File: src/rtl/vga_params.vh
// rtl/vga_params.vh - default 640x480@60 timing constants and sync window bounds.
`ifndef VGA_PARAMS_VH
`define VGA_PARAMS_VH
localparam int VGA_WIDTH     = 640;
localparam int VGA_HEIGHT    = 480;
localparam int H_FRONT_PORCH = 16;
localparam int H_SYNC_PULSE  = 96;
localparam int H_BACK_PORCH  = 48;
localparam int V_FRONT_PORCH = 10;
localparam int V_SYNC_PULSE  = 2;
localparam int V_BACK_PORCH  = 33;
localparam int FRAME_BITS    = 5;

localparam int H_TOTAL      = VGA_WIDTH + H_FRONT_PORCH + H_SYNC_PULSE + H_BACK_PORCH;
localparam int V_TOTAL      = VGA_HEIGHT + V_FRONT_PORCH + V_SYNC_PULSE + V_BACK_PORCH;
localparam int H_SYNC_START = VGA_WIDTH + H_FRONT_PORCH;
localparam int H_SYNC_END   = H_SYNC_START + H_SYNC_PULSE;
localparam int V_SYNC_START = VGA_HEIGHT + V_FRONT_PORCH;
localparam int V_SYNC_END   = V_SYNC_START + V_SYNC_PULSE;
`endif

File: src/rtl/vga_timing_pkg.sv
// rtl/vga_timing_pkg.sv - shared timing constants and window helper for the VGA timing slice.
package vga_timing_pkg;
  `include "vga_params.vh"

  function automatic logic in_window(input int value, input int lo, input int hi);
    return (value >= lo) && (value < hi);
  endfunction
endpackage

File: src/rtl/vga_axis_counter.sv
// rtl/vga_axis_counter.sv - one raster axis: position counter with registered sync/visible flags.
module vga_axis_counter
  import vga_timing_pkg::*;
#(
  parameter int VISIBLE = 640,
  parameter int FRONT   = 16,
  parameter int SYNC    = 96,
  parameter int BACK    = 48,
  parameter int W       = $clog2(VISIBLE + FRONT + SYNC + BACK)
) (
  input  logic         clk,
  input  logic         rst_n,
  input  logic         step,
  output logic [W-1:0] count,
  output logic         sync,
  output logic         visible,
  output logic         wrap
);
  localparam int TOTAL      = VISIBLE + FRONT + SYNC + BACK;
  localparam int SYNC_START = VISIBLE + FRONT;

  logic [W-1:0] count_next;

  // Out-of-range counts are treated as the last position so they wrap home.
  assign wrap       = int'(count) >= TOTAL - 1;
  assign count_next = wrap ? '0 : count + W'(1);

  // Flags are taken from the next count so they line up with the count they describe.
  always_ff @(posedge clk or negedge rst_n) begin
    if (!rst_n) begin
      count   <= '0;
      sync    <= 1'b1;
      visible <= 1'b1;
    end else if (step) begin
      count   <= count_next;
      sync    <= !in_window(int'(count_next), SYNC_START, SYNC_START + SYNC);
      visible <= in_window(int'(count_next), 0, VISIBLE);
    end
  end
endmodule

File: src/rtl/vga_timing.sv
// rtl/vga_timing.sv - 640x480@60 raster timing source with line/frame strobes and frame counter.
// Define VGA_TIMING_PIPE_EN to delay hsync/vsync/active by one further pixel step.
module vga_timing #(
  parameter int VGA_WIDTH       = vga_timing_pkg::VGA_WIDTH,
  parameter int VGA_HEIGHT      = vga_timing_pkg::VGA_HEIGHT,
  parameter int H_FRONT_PORCH   = vga_timing_pkg::H_FRONT_PORCH,
  parameter int H_SYNC_PULSE    = vga_timing_pkg::H_SYNC_PULSE,
  parameter int H_BACK_PORCH    = vga_timing_pkg::H_BACK_PORCH,
  parameter int V_FRONT_PORCH   = vga_timing_pkg::V_FRONT_PORCH,
  parameter int V_SYNC_PULSE    = vga_timing_pkg::V_SYNC_PULSE,
  parameter int V_BACK_PORCH    = vga_timing_pkg::V_BACK_PORCH,
  parameter int FRAME_BITS      = vga_timing_pkg::FRAME_BITS,
  localparam int X_BITS = $clog2(VGA_WIDTH + H_FRONT_PORCH + H_SYNC_PULSE + H_BACK_PORCH),
  localparam int Y_BITS = $clog2(VGA_HEIGHT + V_FRONT_PORCH + V_SYNC_PULSE + V_BACK_PORCH)
) (
  input  logic                  clk,
  input  logic                  rst_n,
  input  logic                  pixel_ce,
  output logic [X_BITS-1:0]     pixel_x,
  output logic [Y_BITS-1:0]     pixel_y,
  output logic                  hsync,
  output logic                  vsync,
  output logic                  active,
  output logic                  line_start,
  output logic                  frame_start,
  output logic [FRAME_BITS-1:0] frame_counter
);
  logic h_sync, h_visible, h_wrap;
  logic v_sync, v_visible, v_wrap;
  logic line_step, frame_step;

  assign line_step  = pixel_ce & h_wrap;
  assign frame_step = line_step & v_wrap;

  vga_axis_counter #(
    .VISIBLE(VGA_WIDTH),
    .FRONT  (H_FRONT_PORCH),
    .SYNC   (H_SYNC_PULSE),
    .BACK   (H_BACK_PORCH),
    .W      (X_BITS)
  ) u_h_axis (
    .clk    (clk),
    .rst_n  (rst_n),
    .step   (pixel_ce),
    .count  (pixel_x),
    .sync   (h_sync),
    .visible(h_visible),
    .wrap   (h_wrap)
  );

  vga_axis_counter #(
    .VISIBLE(VGA_HEIGHT),
    .FRONT  (V_FRONT_PORCH),
    .SYNC   (V_SYNC_PULSE),
    .BACK   (V_BACK_PORCH),
    .W      (Y_BITS)
  ) u_v_axis (
    .clk    (clk),
    .rst_n  (rst_n),
    .step   (line_step),
    .count  (pixel_y),
    .sync   (v_sync),
    .visible(v_visible),
    .wrap   (v_wrap)
  );

  // Strobes are 0 out of reset so the first pulse comes only after a real wrap.
  always_ff @(posedge clk or negedge rst_n) begin
    if (!rst_n) begin
      line_start    <= 1'b0;
      frame_start   <= 1'b0;
      frame_counter <= '0;
    end else begin
      line_start  <= line_step;
      frame_start <= frame_step;
      if (frame_step) begin
        frame_counter <= frame_counter + FRAME_BITS'(1);
      end
    end
  end

`ifdef VGA_TIMING_PIPE_EN
  logic hsync_q, vsync_q, active_q;

  always_ff @(posedge clk or negedge rst_n) begin
    if (!rst_n) begin
      hsync_q  <= 1'b1;
      vsync_q  <= 1'b1;
      active_q <= 1'b1;
    end else if (pixel_ce) begin
      hsync_q  <= h_sync;
      vsync_q  <= v_sync;
      active_q <= h_visible & v_visible;
    end
  end

  assign hsync  = hsync_q;
  assign vsync  = vsync_q;
  assign active = active_q;
`else
  assign hsync  = h_sync;
  assign vsync  = v_sync;
  assign active = h_visible & v_visible;
`endif
endmodule
File: config.mk
export PLATFORM = ihp-sg13g2
export DESIGN_NAME = vga_timing
export DESIGN_NICKNAME = d
export VERILOG_FILES = /design/src/rtl/vga_timing_pkg.sv /design/src/rtl/vga_axis_counter.sv /design/src/rtl/vga_timing.sv
export VERILOG_INCLUDE_DIRS = /design/src /design/src/rtl
export SDC_FILE = /design/constraint.sdc
export NUM_CORES = 1
export LEC_CHECK = 0
export ABC_AREA = 1
export BUFFER_PORTS_ARGS = -buffer_cell sg13g2_buf_2
export CAP_MARGIN = 20
export CORE_UTILIZATION = 55
export DETAILED_ROUTE_END_ITERATION = 8
export PLACE_DENSITY = 0.9
export RECOVER_POWER = 25
export SETUP_SLACK_MARGIN = 0.2
export SYNTH_ARGS = -nofsm -noshare
export SYNTH_HDL_FRONTEND = slang
export SYNTH_SLANG_ARGS = --single-unit
File: constraint.sdc
create_clock -name clk -period 1.3 [get_ports clk]
set_input_delay 0.26 -clock clk [delete_from_list [all_inputs] [get_ports clk]]
set_output_delay 0.26 -clock clk [all_outputs]
set_load 0.01 [all_outputs]
File: ihp-sg13g2_excerpts/config.mk
# From ihp-sg13g2/config.mk (excerpt)
# A value set with ?= is a default, which the design's own settings replace.
export DONT_USE_CELLS += \
sg13g2_lgcp_1 \
sg13g2_sighold \
sg13g2_slgcp_1 \
sg13g2_dfrbp_2
export CORE_MARGIN ?= 17.5
export PLACE_DENSITY ?= 0.65
export MIN_ROUTING_LAYER    ?= Metal2
export MAX_ROUTING_LAYER    ?= Metal5
File: ihp-sg13g2_excerpts/tech.lef
# From ihp-sg13g2/lef/sg13g2_tech.lef (excerpt)
LAYER Metal2
  TYPE ROUTING ;
  DIRECTION VERTICAL ;
  PITCH 0.48 ;
  WIDTH 0.20 ;
END Metal2
LAYER Metal3
  TYPE ROUTING ;
  DIRECTION HORIZONTAL ;
  PITCH 0.42 ;
  WIDTH 0.20 ;
END Metal3
LAYER Metal4
  TYPE ROUTING ;
  DIRECTION VERTICAL ;
  PITCH 0.48 ;
  WIDTH 0.20 ;
END Metal4
LAYER Metal5
  TYPE ROUTING ;
  DIRECTION HORIZONTAL ;
  PITCH 0.42 ;
  WIDTH 0.20 ;
END Metal5
# From ihp-sg13g2/lef/sg13g2_stdcell.lef (excerpt)
SITE CoreSite
  CLASS CORE ;
  SIZE 0.48 BY 3.78 ;
END CoreSite
File: ihp-sg13g2_excerpts/setRC.tcl
# From ihp-sg13g2/setRC.tcl (excerpt)
# kohm/um and pF/um, for estimates until the routed wires are extracted.
set_layer_rc -layer Metal2 -resistance 2.53519E-03 -capacitance 1.69121E-04
set_layer_rc -layer Metal3 -resistance 1.54329E-03 -capacitance 1.82832E-04
set_layer_rc -layer Metal4 -resistance 6.31424E-04 -capacitance 1.66454E-04
set_layer_rc -layer Metal5 -resistance 6.84051E-04 -capacitance 8.57431E-05
set_wire_rc -signal -resistance 2.07259E-03 -capacitance 1.73072E-04
set_wire_rc -clock -resistance 2.48603E-03 -capacitance 1.44812E-04
File: ihp-sg13g2_excerpts/cells.lib
/* An excerpt, not the whole library; the values are those that the flow read. It holds, for a
   selection of cell families, the type with the most total area after synthesis of the first run.
   Some cells of the worst setup path after synthesis of the first run are included. Delay tables
   are given for some arcs of that path. Everything else is left out. */
/* ihp-sg13g2/lib/sg13g2_stdcell_typ_1p20V_25C.lib */
library (sg13g2_stdcell_typ_1p20V_25C) {
  delay_model : table_lookup;
  capacitive_load_unit (1,pf);
  leakage_power_unit : "1pW";
  time_unit : "1ns";
  voltage_unit : "1V";
  nom_temperature : 25;
  nom_voltage : 1.2;
  operating_conditions (sg13g2_stdcell_typ_1p20V_25C) {
    process : 1;
    temperature : 25;
    voltage : 1.2;
  }
  lu_table_template (TIMING_DELAY_7x7ds1) {
    variable_1 : input_net_transition;
    variable_2 : total_output_net_capacitance;
  }
  cell (sg13g2_a21oi_1) {
    area : 9.072;
    cell_leakage_power : 114.477;
    pin (Y) {
      direction : "output";
      function : "!((A1*A2)+B1)";
      timing () {
        related_pin : "A1";
        timing_sense : negative_unate;
        timing_type : combinational;
        cell_rise (TIMING_DELAY_7x7ds1) {
          index_1 ("0.0186, 0.0966, 0.174, 0.3294, 0.6408, 1.263, 2.5074");
          index_2 ("0.001, 0.0234, 0.039, 0.0648, 0.108, 0.18, 0.3");
          values ( \
            "0.0469102, 0.178703, 0.268736, 0.417645, 0.666346, 1.08112, 1.77306", \
            "0.0726478, 0.211162, 0.301619, 0.450773, 0.700058, 1.11469, 1.80719", \
            "0.0867366, 0.238452, 0.33006, 0.479457, 0.728737, 1.14493, 1.8359", \
            "0.104241, 0.286579, 0.384197, 0.536899, 0.787412, 1.20277, 1.8944", \
            "0.123357, 0.362764, 0.476565, 0.644055, 0.90416, 1.32262, 2.015", \
            "0.142695, 0.469674, 0.613915, 0.814119, 1.10644, 1.5496, 2.25152", \
            "0.167298, 0.610371, 0.806202, 1.06678, 1.42268, 1.93598, 2.69387" \
          );
        }
      }
    }
    pin (A1) {
      direction : "input";
      capacitance : 0.00301392;
    }
    pin (A2) {
      direction : "input";
      capacitance : 0.00304949;
    }
    pin (B1) {
      direction : "input";
      capacitance : 0.00287829;
    }
  }
  cell (sg13g2_dfrbpq_1) {
    area : 48.9888;
    cell_leakage_power : 510.516;
    pin (Q) {
      direction : "output";
      function : "IQ";
    }
    pin (CLK) {
      direction : "input";
      capacitance : 0.00276968;
    }
    pin (D) {
      direction : "input";
      capacitance : 0.00141962;
    }
    pin (RESET_B) {
      direction : "input";
      capacitance : 0.00508666;
    }
    ff (IQ,IQN) {
      clear : "RESET_B'";
      clocked_on : "CLK";
      next_state : "D";
    }
  }
  cell (sg13g2_nand2_1) {
    area : 7.2576;
    cell_leakage_power : 81.2456;
    pin (Y) {
      direction : "output";
      function : "!(A*B)";
      timing () {
        related_pin : "B";
        timing_sense : negative_unate;
        timing_type : combinational;
        cell_fall (TIMING_DELAY_7x7ds1) {
          index_1 ("0.0186, 0.0966, 0.174, 0.3294, 0.6408, 1.263, 2.5074");
          index_2 ("0.001, 0.0234, 0.039, 0.0648, 0.108, 0.18, 0.3");
          values ( \
            "0.0350609, 0.128175, 0.191859, 0.297118, 0.473446, 0.766725, 1.25585", \
            "0.0596944, 0.16506, 0.229528, 0.335047, 0.5114, 0.805367, 1.2942", \
            "0.0739712, 0.196359, 0.264002, 0.370969, 0.547623, 0.84148, 1.33094", \
            "0.0923331, 0.247586, 0.323694, 0.43819, 0.618674, 0.913244, 1.40263", \
            "0.116725, 0.327295, 0.421046, 0.55329, 0.750662, 1.05624, 1.54838", \
            "0.151386, 0.445147, 0.56843, 0.735453, 0.970356, 1.31214, 1.83084", \
            "0.202186, 0.606791, 0.781096, 1.00635, 1.30755, 1.72415, 2.31785" \
          );
        }
      }
    }
    pin (A) {
      direction : "input";
      capacitance : 0.00288593;
    }
    pin (B) {
      direction : "input";
      capacitance : 0.00297812;
    }
  }
  cell (sg13g2_nor2_1) {
    area : 7.2576;
    cell_leakage_power : 82.9235;
    pin (Y) {
      direction : "output";
      function : "!(A+B)";
    }
    pin (A) {
      direction : "input";
      capacitance : 0.00304068;
    }
    pin (B) {
      direction : "input";
      capacitance : 0.00291906;
    }
  }
}
# The excerpt's cells in the synthesized netlist of the first run
[synth_cell_usage]
columns = ["cell_type", "count", "total_area_um2"]
rows = [
  ["dfrbpq_1", 31, 1518.7],
  ["nand2_1", 33, 239.5],
  ["nor2_1", 31, 225.0],
  ["a21oi_1", 16, 145.2],
  ["other types (20)", 82, 754.7],
  ["all cells", 193, 2883.0],
]

# Slew, load and delay along the worst setup path after synthesis of the first run
# Ideal clock, no wire load.
[synth_path_start]
kind = "register -> register"
launch_clk_at_ns = 0.0000
[synth_path_arcs]
columns = ["cell_type", "arc", "edge_in_out", "in_slew_ns", "fanout", "load_cap_pF", "arc_delay_ns", "out_arrival_ns"]
rows = [
  ["dfrbpq_1", "CLK -> Q", "rise -> rise", 0.0000, 5, 0.0240, 0.2141, 0.2141],
  ["nand2_1", "B -> Y", "rise -> fall", 0.1055, 3, 0.0111, 0.1098, 0.3239],
  ["nor2_2", "B -> Y", "fall -> rise", 0.0850, 6, 0.0176, 0.1077, 0.4316],
  ["nand3_1", "A -> Y", "rise -> fall", 0.0978, 2, 0.0083, 0.1181, 0.5497],
  ["nor2b_2", "A -> Y", "fall -> rise", 0.1035, 2, 0.0058, 0.0684, 0.6181],
  ["nand2_1", "A -> Y", "rise -> fall", 0.0575, 2, 0.0057, 0.0631, 0.6812],
  ["nand2_1", "A -> Y", "fall -> rise", 0.0525, 1, 0.0027, 0.0375, 0.7188],
  ["nor2b_2", "B_N -> Y", "rise -> rise", 0.0297, 3, 0.0091, 0.1080, 0.8267],
  ["nand2_1", "B -> Y", "rise -> fall", 0.0608, 1, 0.0030, 0.0575, 0.8842],
  ["a21oi_1", "A1 -> Y", "fall -> rise", 0.0411, 1, 0.0014, 0.0568, 0.9410],
]
[synth_capture]
arrival_ns = 0.9410
required_time_ns = 1.1774
path_slack_ns = 0.2364

==> qor.txt, run 1 <==
DIE HEIGHT: 107 um
final wirelength: 6940 um
pwr dens: 623 nW/um2
Fillers: 198
WP data required: 1.40 ns
wire per inst: 24.5 um
FMAX: 819 MHz
crit path DAT: 1.32 ns
Min Hold Slack: 0.250 ns
Metal4 Routed Length: 570 um
Horiz. Die Dim: 107 um
max-fanout violation count: 0
Crit Path Class: reg2reg
Via density: 6.00
most frequent cells in the layout: 45 x buf_1, 32 x buf_2, 26 x nand2_1, 23 x dfrbpq_1, 22 x inv_1
CTS buffer count: 9
P_sw: 574 uW
main combinational cell family by area after synthesis: simple AND/OR/NAND/NOR gates
core area: 4900 um2
clk buf depth: 2
crit path max fanout: 7
Slew headroom: 91.2%
DR pass1 iterations: 4
Detailed Route Iter0 Violations: 139
uppermost layer routed: Metal4
YS warnings: 1
first-pass GRT wire length: 9180 um
internal power: 1.90 mW
hpwl dp: 3990 um
layout cell share with drive strength beyond 1: 33.8%
I/O pins: 33
largest net degree at the start of global routing: 9
area of the mapped netlist: 2880 um2
multiplexer area fraction after synthesis: 0%
port bufs: 32
WL Metal3: 2760 um
GPL Wtd Cong: 0.490
syn_area_per_cell: 14.9 um2
Mapped Cells: 193
Least-Margin Pin Slew: 0.222 ns
GRT Util Overall: 7.47%
Starting Density: 58.9%
WL Metal2: 3610 um
Startpoint Class: flip-flop
Vias: 1704
die area: 11500 um2
MaxCap Viol Count: 0
RSZ-0062 raised after global routing: yes
Compound-Gate Fraction of Synth Area: 8.43%
Inserted Diodes: 0
Area growth syn-to-layout: 37.9%
final slew viol count: 0
tap cell count: 0
final setup vio count: 0
number of global-route vias before repair: 1532
placed cells: 235
Clock H-tree levels: 3
Clock transition at path regs: 0.04 ns
Worst Hold Class: in2reg
GRT overflow: 0
nets: 288
Net Sw Frac: 23.2%
Final Critical Period: 1.22 ns
DRT antenna net count: 0
post-synthesis simple-gate area fraction: 29.5%
Netlist cell types: 24
register bit total from synthesis: 31
Site Rows: 18
CTS tree: built
critical path capture point type: flip-flop
Residual DRC: 0
final-report hold violation count: 0
VDD IR max: 5.58 mV
commonest non-fill, non-tap cell in the layout: buf_1
power share of the combinational group: 19.9%
post-synthesis xor/xnor area fraction: 3.02%
insertion delay to the later sink of the worst-skew pair: 0.22 ns
clk sinks: 31
syn_nets: 196
Clk pwr share: 19.3%
leak pwr: 87.9 nW
Flop pwr share: 60.8%
status: finished, final reports clean
register area share after synthesis: 52.7%
non-filler instance count after layout: 284
Root Driver: buf_4
antenna violations before repair: 0
fin crit share: 93.9%
hold_buf cts: 0
Worst Clk Skew: 0.00456 ns
[through the flow]
step,setup TNS (ns),area (um2),power (mW),utilization [%],setup slack [ns]
6_report,0,3980,2.47,81.1,0.0794
5_1_grt,-0.0368,3980,2.59,81.1,-0.0258
4_1_cts,0,3600,2.43,73.4,0.172
3_5_place_dp,-0.00231,3230,1.89,65.9,-0.00231
3_3_place_gp,0,3230,1.88,65.9,0.126
2_1_floorplan,0,2880,1.72,-,0.236
[critical path: stages, from the launching register on]
cell,delay (ns)
dfrbpq_1,0.19
buf_1,0.15
nand3_1,0.10
buf_1,0.09
inv_1,0.06
nor3_2,0.14
nand2_1,0.11
nor2_2,0.10
nand2_1,0.08
a21oi_1,0.08
[worst paths after layout]
path	slack, ns	end	cells after the start	start
setup / recovery	0.08	u_v_axis.visible	9	u_v_axis.count[4]
hold / removal	0.25	u_h_axis.count[8]	2	pixel_ce
setup reg to reg	0.08	u_v_axis.visible	9	u_v_axis.count[4]
hold reg to reg	0.29	frame_counter[2]	1	frame_counter[2]
max in group asynchronous	0.62	u_h_axis.count[5]	2	rst_n
min in group asynchronous	0.39	u_v_axis.count[5]	1	rst_n
[synthesized netlist by cell type (all sizes together)]
cell type | number | share of area, %
nand2 | 36 | 9.4
nor2 | 36 | 9.7
dfrbpq | 31 | 53
inv | 26 | 5.0
a21oi | 16 | 5.0
nand3 | 12 | 3.8
o21ai | 7 | 2.2
nor3 | 6 | 2.1
nand3b | 4 | 1.8
buf | 3 | 1.4
nand4 | 3 | 1.1
nor2b | 3 | 1.2
xnor2 | 3 | 1.5
xor2 | 3 | 1.5
a22oi | 2 | 0.75
a21o | 1 | 0.44
nand2b | 1 | 0.31
[power groups by stage]
stage / Combinational, mW / Clock, mW / Sequential, mW
after floorplan: 0.202 / 0 / 1.52
after global placement: 0.374 / 0 / 1.50
after detailed placement: 0.379 / 0 / 1.51
after CTS: 0.446 / 0.480 / 1.50
after global routing: 0.547 / 0.525 / 1.52
final: 0.492 / 0.478 / 1.50
[flip-flops by register name (all words and copies together), names as in the netlist]
signal,flops
u_v_axis.visible,1
u_v_axis.count,10
frame_counter,5
u_h_axis.sync,1
line_start,1
u_v_axis.sync,1
u_h_axis.visible,1
frame_start,1
u_h_axis.count,10
[area by class of cell]
class	count	area [um2]	area share (%)
timing repair buffer	84	869	21.9
clock inverter	1	5.44	0.137
multi-input combinational	133	1280	32.2
clock buffer	9	131	3.29
inverter	26	158	3.97
sequential	31	1530	38.6
[layer usage]
layer | GRT usage, % | up-vias
Metal3 | 11.2 | 82
Metal4 | 0.383 | 0
Metal5 | 0 | -
Metal2 | 19.3 | 789
Metal1 | - | 833
[what timing repair did]
item | 4_1_cts | 5_1_grt
pin swaps | 7 | 20
endpoints found under the setup margin | 23 | 24
setup buffers | 18 | 21
gates resized for setup | 25 | 29
[cells by family after synthesis]
| family | Yosys count |
|---|---|
| buffers and inverters | 29 |
| AND/OR/NAND/NOR | 101 |
| XOR/XNOR | 6 |
| AO/OA/AOI/OAI | 26 |
| flip-flops | 31 |
No activity file was read; power rests on OpenSTA's default activity.
==> inputs of run 2 (changes only) <==
--- a/config.mk
+++ b/config.mk
@@ -11,2 +11,3 @@
 export CAP_MARGIN = 20
+export CORE_MARGIN = 24
 export CORE_UTILIZATION = 55
==> constraint.sdc (replaced) <==
create_clock -name clk -period 1.3 [get_ports clk]
set_input_delay 0.195 -clock clk [delete_from_list [all_inputs] [get_ports clk]]
set_output_delay 0.195 -clock clk [all_outputs]
set_load 0.01 [all_outputs]
==> run 2 against run 1 <==
  * Via count shrank 6.7%
  * Register-to-register slack improved by 0.096 ns
  * Wire length down 14%
  * Sequential power about the same
  * Worst hold slack improved by 0.022 ns
  * Highest routed layer unchanged
==> qor.txt, run 2 (same netlist as run 1, synthesis figures left out) <==
status: finished, final reports clean
RSZ-0062 raised after global routing: yes
Root Driver: buf_4
GRT overflow: 0
Inserted Diodes: 0
leak pwr: 97.8 nW
CTS buffer count: 9
Via density: 5.70
crit path DAT: 1.22 ns
Horiz. Die Dim: 120 um
critical path capture point type: flip-flop
Site Rows: 18
Worst Clk Skew: 0.00268 ns
slowest CP cell: dfrbpq_2
WP data required: 1.40 ns
VDD IR max: 4.67 mV
routing usage on Metal4: 0%
Area growth syn-to-layout: 30.5%
number of global-route vias before repair: 1520
R2R cell count: 8
registers with the most flip-flops: u_h_axis.count (10), u_v_axis.count (10), frame_counter (5)
die area: 14500 um2
Final Critical Period: 1.12 ns
largest net degree at the start of global routing: 9
CTS tree: built
antenna violations before repair: 0
Starting Density: 58.9%
Startpoint Class: flip-flop
Sum Neg Setup Slack: 0 ns
critical hold path startpoint: pixel_ce
GRT Util Overall: 5.91%
final setup vio count: 0
flop2flop setup slack: 0.18 ns
Vias: 1590
Clock H-tree levels: 3
DIE HEIGHT: 120 um
insertion delay to the later sink of the worst-skew pair: 0.22 ns
critical-path cell list: nand2_2, nor2_2, nand3_1, nor2_2, a21oi_2, nor3_2, nand3_1, nand2_1
hold depth: 4
hpwl dp: 4160 um
final wirelength: 5980 um
non-filler instance count after layout: 279
GR Util Metal3: 8.77%
Metal2 GRT Util: 15.7%
reg2reg start: u_h_axis.count[2]
R2R Path End: u_h_axis.visible
crit path max fanout: 4
clk sinks: 31
Slew headroom: 91.1%
first-pass GRT wire length: 9280 um
I/O pins: 33
Residual DRC: 0
hold_buf cts: 0
FMAX: 889 MHz
Clock transition at path regs: 0.04 ns
layout cell share with drive strength beyond 1: 33.3%
clk buf depth: 2
CP Buf/Inv Count: 0
DRT antenna net count: 0
Worst Hold Class: in2reg
tap cell count: 0
Max stage delay on crit path: 0.20 ns
final-report hold violation count: 0
Detailed Route Iter0 Violations: 109
MaxCap Viol Count: 0
most crowded layer after global routing: Metal2
delay-heaviest family, CP: simple AND/OR/NAND/NOR gates
wire per inst: 21.4 um
GPL Wtd Cong: 0.511
Tot Pwr: 2.45 mW
port bufs: 32
pwr dens: 651 nW/um2
DR pass1 iterations: 4
Least-Margin Pin Slew: 0.224 ns
most frequent cells in the layout: 44 x buf_1, 34 x buf_2, 25 x nor2_1, 24 x nand2_1, 23 x inv_1
Crit Path Class: reg2reg
post-layout util: 76.8%
fin crit share: 86.5%
max-fanout violation count: 0
core area: 4900 um2
Fillers: 196
commonest non-fill, non-tap cell in the layout: buf_1
Worst Hold Path EP: u_h_axis.sync
nets: 283
final slew viol count: 0
placed cells: 234
-- run 2: cell types whose count changed in the layout (fill, tap and decap cells not counted), moves of 4 or more --
cell      previous run  this run
buf_16               4         0
nor2_2              16        11
nor2_1              20        25
dfrbpq_2             8        12
dfrbpq_1            23        19
-- run 2: worst max-delay path by stage --
stage | from | endpoint | depth (start not counted)
floorplan | u_v_axis.count[0] | u_v_axis.visible | 9
global placement | u_h_axis.count[1] | u_v_axis.sync | 11
detailed placement | u_h_axis.count[1] | u_v_axis.count[5] | 10
CTS | u_v_axis.count[3] | u_v_axis.visible | 9
global route | u_v_axis.count[2] | u_v_axis.count[9] | 8
finish | u_h_axis.count[2] | u_h_axis.visible | 8
-- run 2: repair_timing --
item                       4_1_cts  5_1_grt
pin swaps                        8       16
setup buffers                   16       19
setup endpoints to repair       23       23
gates resized for setup         24       17
-- run 2: power breakdown --
group	switching, mW	internal [mW]
logic	0.262	0.206
clock network	0.214	0.255
registers	0.0777	1.43
total	0.553	1.89
-- run 2: final cells by class --
| cell class | count | area [um2] | share of cell area, % |
|---|---|---|---|
| Multi-Input combinational cell | 133 | 1280 | 34.0 |
| Sequential cell | 31 | 1540 | 41.0 |
| Clock inverter | 1 | 5.44 | 0.145 |
| Clock buffer | 9 | 131 | 3.47 |
| Inverter | 26 | 156 | 4.15 |
| Timing Repair Buffer | 79 | 651 | 17.3 |
-- run 2: worst min-delay path, delay by kind of cell --
kind	cells	cell delay, ns
buffers and inverters	2	0.14
and+or+nand+nor	2	0.11
-- run 2: metal layers --
| layer | wire, um | share of wire (%) |
|---|---|---|
| Metal4 | 307 | 5.1 |
| Metal5 | 0 | 0 |
| Metal3 | 2460 | 41 |
| Metal2 | 3220 | 54 |
-- run 2: through the flow --
stage	cell area, um2	worst slack, ns	hold slack, ns
global placement	3240	0.114	0.283
global route	3760	0.0789	0.268
floorplan	2880	0.236	0.271
finish	3760	0.175	0.272
CTS	3560	0.202	0.209
detailed placement	3240	0.0481	0.284
==> inputs of run 3 (changes only) <==
- clock period: 1.3 -> 1.27 ns (I/O delays scaled with it)
==> run 3 against run 2 <==
  * Sequential power rose by 3%
  * Register-to-register slack got worse by 0.099 ns
  * Largest cell class unchanged
  * Clock skew rose by 0.0051 ns
  * Sequential cell count did not move
  * Maximum frequency fell by 5.8%
  * Die area did not move
  * Via count rose by 8.0%
  * Final area rose by 4.2%
  * Critical path depth rose by 3
  * Wire length rose by 20%
  * Global-route usage rose by 0.30 points
  * Highest routed layer unchanged
  * Core utilization rose by 3.2 points
==> qor.txt, run 3 (same netlist as run 1, synthesis figures left out) <==
status: finished, final reports clean
registers with the most flip-flops: u_h_axis.count (10), u_v_axis.count (10), frame_counter (5)
RSZ-0062 raised after global routing: yes
post-layout util: 80.0%
Residual DRC: 0
number of global-route vias before repair: 1558
clk buf depth: 2
Starting Density: 58.9%
final setup vio count: 0
final slew viol count: 0
Worst Hold Class: in2reg
GPL Wtd Cong: 0.508
Net Sw Frac: 24.2%
insertion delay to the later sink of the worst-skew pair: 0.22 ns
Root Driver: buf_4
die area: 14500 um2
GRT Util Overall: 6.21%
Via density: 5.98
hpwl dp: 4140 um
Flop pwr share: 59.0%
hold depth: 2
Inserted Diodes: 0
Final Critical Period: 1.19 ns
final-report hold violation count: 0
hold_buf cts: 0
Startpoint Class: flip-flop
Crit Path Class: reg2reg
wire per inst: 25.0 um
commonest non-fill, non-tap cell in the layout: buf_1
Vias: 1717
layout cell share with drive strength beyond 1: 39.0%
DR pass1 iterations: 4
pwr dens: 670 nW/um2
Final Instance Area: 3920 um2
antenna violations before repair: 0
Site Rows: 18
Post-DP Area: 3250 um2
Horiz. Die Dim: 120 um
fin crit share: 94.0%
Clk pwr share: 18.5%
P_sw: 635 uW
power share of the combinational group: 22.5%
I/O pins: 33
final wirelength: 7170 um
Worst Clk Skew: 0.00781 ns
leak pwr: 96.2 nW
Slew headroom: 90.4%
min setup slack post-route: 0.0760 ns
largest net degree at the start of global routing: 9
nets: 291
Clock transition at path regs: 0.04 ns
non-filler instance count after layout: 287
MaxCap Viol Count: 0
crit path max fanout: 4
port bufs: 32
internal power: 1.99 mW
Fillers: 169
pre-CTS WS: 0.0672 ns
Sum Neg Setup Slack: 0 ns
GRT overflow: 0
WP data required: 1.36 ns
placed cells: 236
FMAX: 838 MHz
R2R cell count: 11
DRT antenna net count: 0
critical path capture point type: flip-flop
crit path DAT: 1.29 ns
VDD IR max: 4.50 mV
CTS tree: built
CTS buffer count: 9
Clock H-tree levels: 3
Least-Margin Pin Slew: 0.241 ns
Area growth syn-to-layout: 35.9%
max-fanout violation count: 0
tap cell count: 0
Detailed Route Iter0 Violations: 119
clk sinks: 31
most frequent cells in the layout: 43 x buf_1, 39 x buf_2, 21 x nand2_1
first-pass GRT wire length: 9720 um
core area: 4900 um2
DIE HEIGHT: 120 um
-- run 3: cell types whose count changed in the layout (fill, tap and decap cells not counted), moves of 3 or more --
cell,before,now
buf_2,34,39
buf_8,1,4
inv_1,23,20
inv_2,2,5
nand2_1,24,21
nand2_2,12,15
nor2_1,25,20
nor2_2,11,16
-- run 3: stage by stage --
step,power [mW],hold slack [ns]
5_1_grt,2.73,0.176
3_5_place_dp,1.94,0.289
4_1_cts,2.53,0.182
3_3_place_gp,1.93,0.282
6_report,2.63,0.190
2_1_floorplan,1.76,0.271
-- run 3: timing repair --
item | CTS | global route
setup endpoints to repair | 23 | 25
gates resized for setup | 34 | 27
pin swaps | 14 | 17
setup buffers | 27 | 14
gates cloned | 0 | 0
-- run 3: final timing paths --
check | start | end | slack [ns]
min in group asynchronous | rst_n | u_v_axis.visible | 0.30
worst max register to register | u_h_axis.count[1] | u_h_axis.sync | 0.08
max in group asynchronous | rst_n | u_v_axis.count[1] | 0.66
worst max-delay path | u_h_axis.count[1] | u_h_axis.sync | 0.08
worst min register to register | frame_counter[2] | frame_counter[2] | 0.31
worst min-delay path | pixel_ce | u_h_axis.count[8] | 0.19
-- run 3: worst max-delay path, stage by stage (launching register included) --
cell and delay [ns]:
dfrbpq_2 0.19, nand2_2 0.06, nor2_2 0.07, buf_2 0.10, nand3_1 0.13, nor2_2 0.16
nor2_2 0.07, nor2_2 0.08, nand2_2 0.06, nor2_2 0.06, nand2_2 0.05, nand2_2 0.03
-- run 3: layer usage --
metal	track usage, %	up-vias	wire length [um]
Metal3	8.52	86	2680
Metal4	0	0	523
Metal2	17.4	800	3970
Metal5	0	-	0
Metal1	-	831	-
-- run 3: power groups by stage --
stage,clock network (mW),registers [mW],logic (mW)
CTS,0.483,1.54,0.503
finish,0.486,1.55,0.591
global placement,0,1.54,0.392
global route,0.531,1.56,0.645
detailed placement,0,1.55,0.396
floorplan,0,1.55,0.207
-- run 3: cell type report --
class / instances / area [um2] / area share, %
Clock buffer: 9 / 131 / 3.33
Clock inverter: 1 / 5.44 / 0.139
Inverter: 26 / 161 / 4.12
Multi-Input combinational cell: 133 / 1310 / 33.4
Sequential cell: 31 / 1540 / 39.3
Timing Repair Buffer: 87 / 775 / 19.8
